==> src/rtl/sparse_expander_if.sv <==
// Stream interface for sparse_expander: compacted pair beats in, dense vector out.
interface sparse_expander_if #(
  parameter int WIDTH      = 32,
  parameter int NUM_INPUTS = 32,
  parameter int LANES      = 4
);
  localparam int AW = $clog2(NUM_INPUTS);
  localparam int CW = $clog2(LANES) + 1;
  localparam int NW = AW + 1;

  logic             in_valid;
  logic             in_ready;
  logic [WIDTH-1:0] in_data  [LANES-1:0];
  logic [AW-1:0]    in_addr  [LANES-1:0];
  logic [CW-1:0]    in_count;
  logic             in_last;

  logic             out_valid;
  logic             out_ready;
  logic [WIDTH-1:0] out_matrix [NUM_INPUTS-1:0];
  logic [NW-1:0]    out_nnz;
  logic             out_dup;

  // Expander side: consumes pair beats, produces the dense vector.
  modport slave (
    input  in_valid, in_data, in_addr, in_count, in_last, out_ready,
    output in_ready, out_valid, out_matrix, out_nnz, out_dup
  );

  // Source/consumer side: offers pair beats, takes the dense vector.
  modport master (
    output in_valid, in_data, in_addr, in_count, in_last, out_ready,
    input  in_ready, out_valid, out_matrix, out_nnz, out_dup
  );
endinterface

==> src/rtl/sparse_expander.sv <==
// sparse_expander: scatters LANES-wide (data, index) beats into a zeroed
// dense buffer and presents it, with distinct-index count and duplicate flag,
// once the last beat has been taken.

// One dense buffer element. Scans lanes low to high so the highest matching
// lane wins; flags a duplicate when the slot was already occupied or a lower
// lane in the same beat already hit it.
module sparse_expander_slot #(
  parameter int WIDTH      = 32,
  parameter int NUM_INPUTS = 32,
  parameter int LANES      = 4,
  parameter int IDX        = 0
) (
  input  logic                          clk,
  input  logic                          rst,
  input  logic                          clr,
  input  logic [LANES-1:0]              lane_en,
  input  logic [$clog2(NUM_INPUTS)-1:0] lane_addr [LANES-1:0],
  input  logic [WIDTH-1:0]              lane_data [LANES-1:0],
  output logic [WIDTH-1:0]              q,
  output logic                          occ,
  output logic                          dup_hit
);
  localparam int AW = $clog2(NUM_INPUTS);

  logic             hit;
  logic [WIDTH-1:0] wdata;

  // Lane match: later (higher) lanes override earlier ones.
  always_comb begin
    hit     = 1'b0;
    dup_hit = 1'b0;
    wdata   = '0;
    for (int k = 0; k < LANES; k++) begin
      if (lane_en[k] && (lane_addr[k] == AW'(IDX))) begin
        if (hit || occ) dup_hit = 1'b1;
        hit   = 1'b1;
        wdata = lane_data[k];
      end
    end
  end

  // Element storage; cleared on reset and on output handshake.
  always_ff @(posedge clk) begin
    if (rst || clr) begin
      q   <= '0;
      occ <= 1'b0;
    end else if (hit) begin
      q   <= wdata;
      occ <= 1'b1;
    end
  end
endmodule

module sparse_expander #(
  parameter int WIDTH      = 32,
  parameter int NUM_INPUTS = 32,
  parameter int LANES      = 4
) (
  input  logic            clk,
  input  logic            rst,
  sparse_expander_if.slave io
);
  localparam int AW = $clog2(NUM_INPUTS);
  localparam int CW = $clog2(LANES) + 1;
  localparam int NW = AW + 1;

  typedef enum logic {FILL = 1'b0, DRAIN = 1'b1} state_t;

  state_t                state, state_nxt;
  logic                  in_ready_c;
  logic                  out_valid_c;
  logic                  accept;
  logic                  clr;
  logic [CW-1:0]         cnt_clamp;
  logic [LANES-1:0]      lane_en;
  logic [WIDTH-1:0]      buf_q [NUM_INPUTS-1:0];
  logic [NUM_INPUTS-1:0] occ;
  logic [NUM_INPUTS-1:0] dup_hit;
  logic                  dup_q;
  logic [NW-1:0]         nnz;

  // State register.
  always_ff @(posedge clk) begin
    if (rst) state <= FILL;
    else     state <= state_nxt;
  end

  // Next state: leave FILL on an accepted last beat, leave DRAIN on handshake.
  always_comb begin
    state_nxt = state;
    case (state)
      FILL:    if (accept && io.in_last) state_nxt = DRAIN;
      DRAIN:   if (clr)                  state_nxt = FILL;
      default: state_nxt = FILL;
    endcase
  end

  // Handshake outputs; both held low while reset is asserted.
  always_comb begin
    in_ready_c  = 1'b0;
    out_valid_c = 1'b0;
    case (state)
      FILL:    in_ready_c  = !rst;
      DRAIN:   out_valid_c = !rst;
      default: ;
    endcase
  end

  assign accept = io.in_valid && in_ready_c;
  assign clr    = out_valid_c && io.out_ready;

  // Oversized counts are clamped so only physical lanes participate.
  always_comb begin
    cnt_clamp = (io.in_count > CW'(LANES)) ? CW'(LANES) : io.in_count;
  end

  // Lanes beyond the count are masked out, address included.
  always_comb begin
    lane_en = '0;
    for (int k = 0; k < LANES; k++)
      lane_en[k] = accept && (CW'(k) < cnt_clamp);
  end

  for (genvar i = 0; i < NUM_INPUTS; i++) begin : g_slot
    sparse_expander_slot #(
      .WIDTH      (WIDTH),
      .NUM_INPUTS (NUM_INPUTS),
      .LANES      (LANES),
      .IDX        (i)
    ) u_slot (
      .clk       (clk),
      .rst       (rst),
      .clr       (clr),
      .lane_en   (lane_en),
      .lane_addr (io.in_addr),
      .lane_data (io.in_data),
      .q         (buf_q[i]),
      .occ       (occ[i]),
      .dup_hit   (dup_hit[i])
    );
  end

  // Sticky duplicate flag for the vector being assembled.
  always_ff @(posedge clk) begin
    if (rst || clr)   dup_q <= 1'b0;
    else if (|dup_hit) dup_q <= 1'b1;
  end

  // Distinct-index count from registered occupancy only.
  always_comb begin
    nnz = '0;
    for (int i = 0; i < NUM_INPUTS; i++)
      nnz = nnz + NW'(occ[i]);
  end

  // Output drive; forced to zero while reset is asserted.
  always_comb begin
    for (int i = 0; i < NUM_INPUTS; i++)
      io.out_matrix[i] = rst ? '0 : buf_q[i];
    io.out_nnz   = rst ? '0 : nnz;
    io.out_dup   = !rst && dup_q;
    io.out_valid = out_valid_c;
    io.in_ready  = in_ready_c;
  end
endmodule

==> src/flat_wrapper.sv <==
// flat-port wrapper written by rule: the top's interface ports become plain ports
module sparse_expander_flat 
#(
  parameter int WIDTH      = 32,
  parameter int NUM_INPUTS = 32,
  parameter int LANES      = 4
)
  (clk, rst, io_in_valid, io_in_data, io_in_addr, io_in_count, io_in_last, io_out_ready, io_in_ready, io_out_valid, io_out_matrix, io_out_nnz, io_out_dup);
  sparse_expander_if #(.WIDTH(WIDTH), .NUM_INPUTS(NUM_INPUTS), .LANES(LANES)) io_i ();
  input  logic clk;
  input  logic rst;
  input wire logic [$bits(io_i.in_valid)-1:0] io_in_valid;
  input wire logic [$bits(io_i.in_data)-1:0] io_in_data;
  input wire logic [$bits(io_i.in_addr)-1:0] io_in_addr;
  input wire logic [$bits(io_i.in_count)-1:0] io_in_count;
  input wire logic [$bits(io_i.in_last)-1:0] io_in_last;
  input wire logic [$bits(io_i.out_ready)-1:0] io_out_ready;
  output wire logic [$bits(io_i.in_ready)-1:0] io_in_ready;
  output wire logic [$bits(io_i.out_valid)-1:0] io_out_valid;
  output wire logic [$bits(io_i.out_matrix)-1:0] io_out_matrix;
  output wire logic [$bits(io_i.out_nnz)-1:0] io_out_nnz;
  output wire logic [$bits(io_i.out_dup)-1:0] io_out_dup;
  assign io_i.in_valid = io_in_valid;
  assign io_i.in_data = {>>{io_in_data}};
  assign io_i.in_addr = {>>{io_in_addr}};
  assign io_i.in_count = io_in_count;
  assign io_i.in_last = io_in_last;
  assign io_i.out_ready = io_out_ready;
  assign io_in_ready = io_i.in_ready;
  assign io_out_valid = io_i.out_valid;
  assign io_out_matrix = {>>{io_i.out_matrix}};
  assign io_out_nnz = io_i.out_nnz;
  assign io_out_dup = io_i.out_dup;
  sparse_expander #(.WIDTH(WIDTH), .NUM_INPUTS(NUM_INPUTS), .LANES(LANES)) u_core (.clk(clk), .rst(rst), .io(io_i));
endmodule
==> config.mk <==
export PLATFORM = asap7
export DESIGN_NAME = sparse_expander_flat
export DESIGN_NICKNAME = d
export VERILOG_FILES = /design/src/rtl/sparse_expander_if.sv /design/src/rtl/sparse_expander.sv /design/src/flat_wrapper.sv
export SDC_FILE = /design/constraint.sdc
export NUM_CORES = 2
export LEC_CHECK = 0
export ABC_AREA = 0
export BUFFER_PORTS_ARGS = -buffer_cell BUFx4_ASAP7_75t_R
export CELL_PAD_IN_SITES_DETAIL_PLACEMENT = 2
export CELL_PAD_IN_SITES_GLOBAL_PLACEMENT = 2
export CORE_MARGIN = 1
export CORE_UTILIZATION = 30
export CORNER = BC
export DETAILED_ROUTE_END_ITERATION = 10
export PLACE_DENSITY = 0.68
export SLEW_MARGIN = 20
export SYNTH_ARGS = -nofsm -noshare
export SYNTH_HDL_FRONTEND = slang
export SYNTH_HIERARCHICAL = 1
export SYNTH_MINIMUM_KEEP_SIZE = 0
export SYNTH_SLANG_ARGS = --single-unit
==> constraint.sdc <==
# times in ps, capacitances in fF
create_clock -name clk -period 1110 [get_ports clk]
set_clock_uncertainty 20 [all_clocks]
set_input_delay 111 -clock clk [delete_from_list [all_inputs] [get_ports clk]]
set_output_delay 111 -clock clk [all_outputs]
set_load 5 [all_outputs]
==> flow_summary.json <==
{
  "status": "finished clean",
  "tns_ps": 0,
  "yosysSeqAreaShare": 0.2240,
  "cp.arrival_ps": 723,
  "p_sw_frac": 0.3051,
  "wl_m2_um": 27910,
  "p_clk_frac": 0.437,
  "regToRegStartpoint": "u_core/state",
  "grt_first_pass_wirelength_um": 103600,
  "fp.dieW_um": 69.76,
  "nNetsFinal": 12630,
  "r2r-end": "u_core/g_slot[18].u_slot/q[21]",
  "drv_cap": 0,
  "worstSetupPathType": "reg -> out",
  "clock-sinks": 1058,
  "initial_utilization": 0.3013,
  "drc_errors": 0,
  "p_leak_nw": 1201,
  "synth_ff_type": "DFFHQNx1",
  "gp_congestion": 0.5987,
  "r2r_slack_ps": 433,
  "synth-xor-area-share": 0.0008151,
  "cp_slowest_cell": "FAx1",
  "start_kind": "flip-flop",
  "cp_max_fo": 5,
  "maxUsedRoutingLayer": "M7",
  "synth_fp_nets": 12470,
  "multi_input_area_um2": 907.5,
  "portBuffers": 1188,
  "post_cts.repair.setup_buffers": 0,
  "cts_resized": 0,
  "worstMarginPinSlew_ps": 288.1,
  "grt_pass1_vias": 118900,
  "peakVddDrop_mv": 1.696,
  "synth.top_cell.area_share": 0.2240,
  "core-area_um2": 4571,
  "worstPathRequired_ps": 979,
  "clock-root-buffer": "BUFx16f",
  "p_switching_mw": 1.184,
  "synth.avg_cell_area_um2": 0.1121,
  "p_per_area_nw_per_um2": 2633,
  "rows": 250,
  "area_growth_pct": 6.992,
  "fin_crit_sh": 0.7695,
  "synth_compound_area_frac": 0.4462,
  "finalPower_mw": 3.880,
  "clock_latency_ps": 96,
  "vias": 137500,
  "grt_overflow": 0,
  "rsz0062_at_grt": "false",
  "dieArea_um2": 4866,
  "clock.fmax_mhz": 1171,
  "wirelength_um": 82200,
  "track_usage": 0.1907,
  "die_h_um": 69.76,
  "drtIter0Drc": 3835,
  "tritoncts": "built",
  "htreeDepth": 3,
  "final_antenna_net_count": 0,
  "postSynth.asyncResetShare": 0,
  "ys_warn_count": 65,
  "yosysUniqueCellTypes": 43,
  "combPwrFrac": 0.175,
  "wl_m4_um": 11530,
  "synthSimpleGateAreaFrac": 0.2047,
  "mostFrequentLayoutCell": "OA21x2",
  "ctsLongestPathBuffers": 4,
  "synth_top_area_cell": "DFFHQNx1",
  "crit_chain": "INVx1 -> INVx1 -> FAx1 -> INVx1 -> FAx1 -> INVx1 -> FAx1 -> INVx1 -> FAx1 -> INVx1 -> FAx1 -> INVx1 -> FAx1 -> NAND2x1 -> FAx1 -> INVx1 -> FAx1 -> XNOR2x2 -> XNOR2x2 -> XNOR2x2 -> AND2x2 -> BUFx4",
  "r2r_cells": 9,
  "drv_slew": 0,
  "fillCellCount": 25990,
  "crit_buf_inv": 9,
  "cpPeakStageDelay_ps": 59,
  "finalCriticalPeriod_ps": 854.1,
  "n_antenna_cell": 0,
  "via_per_inst": 10.37,
  "hold_path_startpoint": "u_core/g_slot[3].u_slot/occ",
  "finalHoldViolations": 0,
  "hold_depth": 1,
  "register_area_um2": 308.5,
  "power.internal_mw": 2.695,
  "critPathCaptureType": "output port",
  "pwr-share-seq": 0.388,
  "wl_m3_um": 36320,
  "firstDrtPassIters": 5,
  "timing.hold.ws_ps": 21.73,
  "synth_cells": 12290,
  "synth_seq_cells": 1058,
  "drive_gt1_frac": 0.4591,
  "syn_area_um2": 1377,
  "finalSetupViolations": 0,
  "numCtsBuffers": 76,
  "num_io_pins": 1189,
  "layout_common_cells": "2403 x OA21x2, 1550 x AO21x1, 1288 x INVx1",
  "maxSlewHeadroom": 0.09980,
  "cp_top_family": "adder cells",
  "hp-class": "reg -> reg",
  "synth_comb_area_leader": "compound AO/OA/AOI/OAI gates",
  "wl_per_cell_um": 6.202,
  "dpl.hpwl_um": 48080,
  "synth_adder_area_share": 0.006987,
  "synth_area_leaders": "DFFHQNx1 22%, OA21x2 18%, AO21x1 9.8%",
  "min_to": "u_core/g_slot[3].u_slot/occ",
  "grt_max_degree": 116,
  "path_clk_slew_ps": 12
}
## repair_timing
item,CTS,global route
setup endpoints to repair,0,0
hold endpoints to repair,1,0
hold buffers,2,0
## cell families after synthesis
logic type	Yosys count
adders and majority gates	60
DFF	1058
AOI/OAI and AO/OA	5562
buffers and inverters	2529
xor gates and xnor gates	7
and+or+nand+nor	3073
## layout make-up
| class | instances | share of cell area |
|---|---|---|
| multi-input cells | 8702 | 0.6158 |
| flip-flops and latches | 1058 | 0.2094 |
| repair buffers | 1321 | 0.09340 |
| inverters | 1289 | 0.03831 |
| clock buffers | 103 | 0.02548 |
| well taps | 752 | 0.01488 |
| clock inverters | 28 | 0.002751 |
## synth_stat cells (all sizes together) (36+ instances only)
| master | instances |
|---|---|
| OA211 | 213 |
| OR3 | 104 |
| AND3 | 1007 |
| NAND2 | 311 |
| AND2 | 1139 |
| INV | 1289 |
| OR5 | 51 |
| AO21 | 1550 |
| AO32 | 385 |
| NOR2 | 109 |
| MAJ | 36 |
| AND5 | 85 |
| AOI21 | 546 |
| BUF | 1240 |
| OA21 | 2403 |
| OA221 | 320 |
| DFFHQN | 1058 |
| OA31 | 41 |
| AND4 | 131 |
| OR2 | 68 |
## how the worst max path moves through the flow
stage	end	depth (start not counted)	slack, ps	from
after global placement	io_out_nnz[3]	22	321	u_core/g_slot[9].u_slot/occ
after CTS	io_out_nnz[3]	22	226	u_core/g_slot[5].u_slot/occ
final	io_out_nnz[3]	22	256	u_core/g_slot[9].u_slot/occ
after detailed placement	io_out_nnz[3]	20	353	u_core/g_slot[13].u_slot/occ
after floorplan	io_out_nnz[3]	21	432	u_core/g_slot[5].u_slot/occ
after global routing	io_out_nnz[3]	22	222	u_core/g_slot[9].u_slot/occ
## routing by layer
| layer | vias up | global-route usage |
|---|---|---|
| M7 | - | 0.003340 |
| M6 | 60 | 0.0009066 |
| M5 | 113 | 0.08856 |
| M4 | 2840 | 0.09936 |
| M3 | 14160 | 0.3584 |
| M2 | 76330 | 0.3914 |
| M1 | 43950 | - |
## flip-flops by register name, indices dropped and copies added, names as in the netlist
name and flops:
u_core/g_slot.u_slot/occ 32, u_core/dup_q 1, u_core/g_slot.u_slot/q 1024, u_core/state 1
## power by group through the flow
stage / registers, mW / logic, mW / clock network [mW]
floorplan: 1.54 / 0.316 / 0
global placement: 1.55 / 0.644 / 0
detailed placement: 1.55 / 0.652 / 0
CTS: 1.51 / 0.653 / 1.69
global route: 1.50 / 0.680 / 1.73
finish: 1.50 / 0.680 / 1.70
## per-stage QoR
| step | cell area, um2 | util | setup WS (ps) | instances |
|---|---|---|---|---|
| after CTS | 1469 | 0.3214 | 226.5 | 13240 |
| after floorplan | 1377 | - | 431.7 | 12290 |
| after global placement | 1426 | 0.3119 | 321.0 | 13100 |
| after global routing | 1474 | 0.3224 | 222.3 | 13250 |
| final | 1474 | 0.3224 | 255.9 | 13250 |
| after detailed placement | 1427 | 0.3123 | 352.9 | 13110 |
Note: power is estimated with default switching activity, not from simulation.
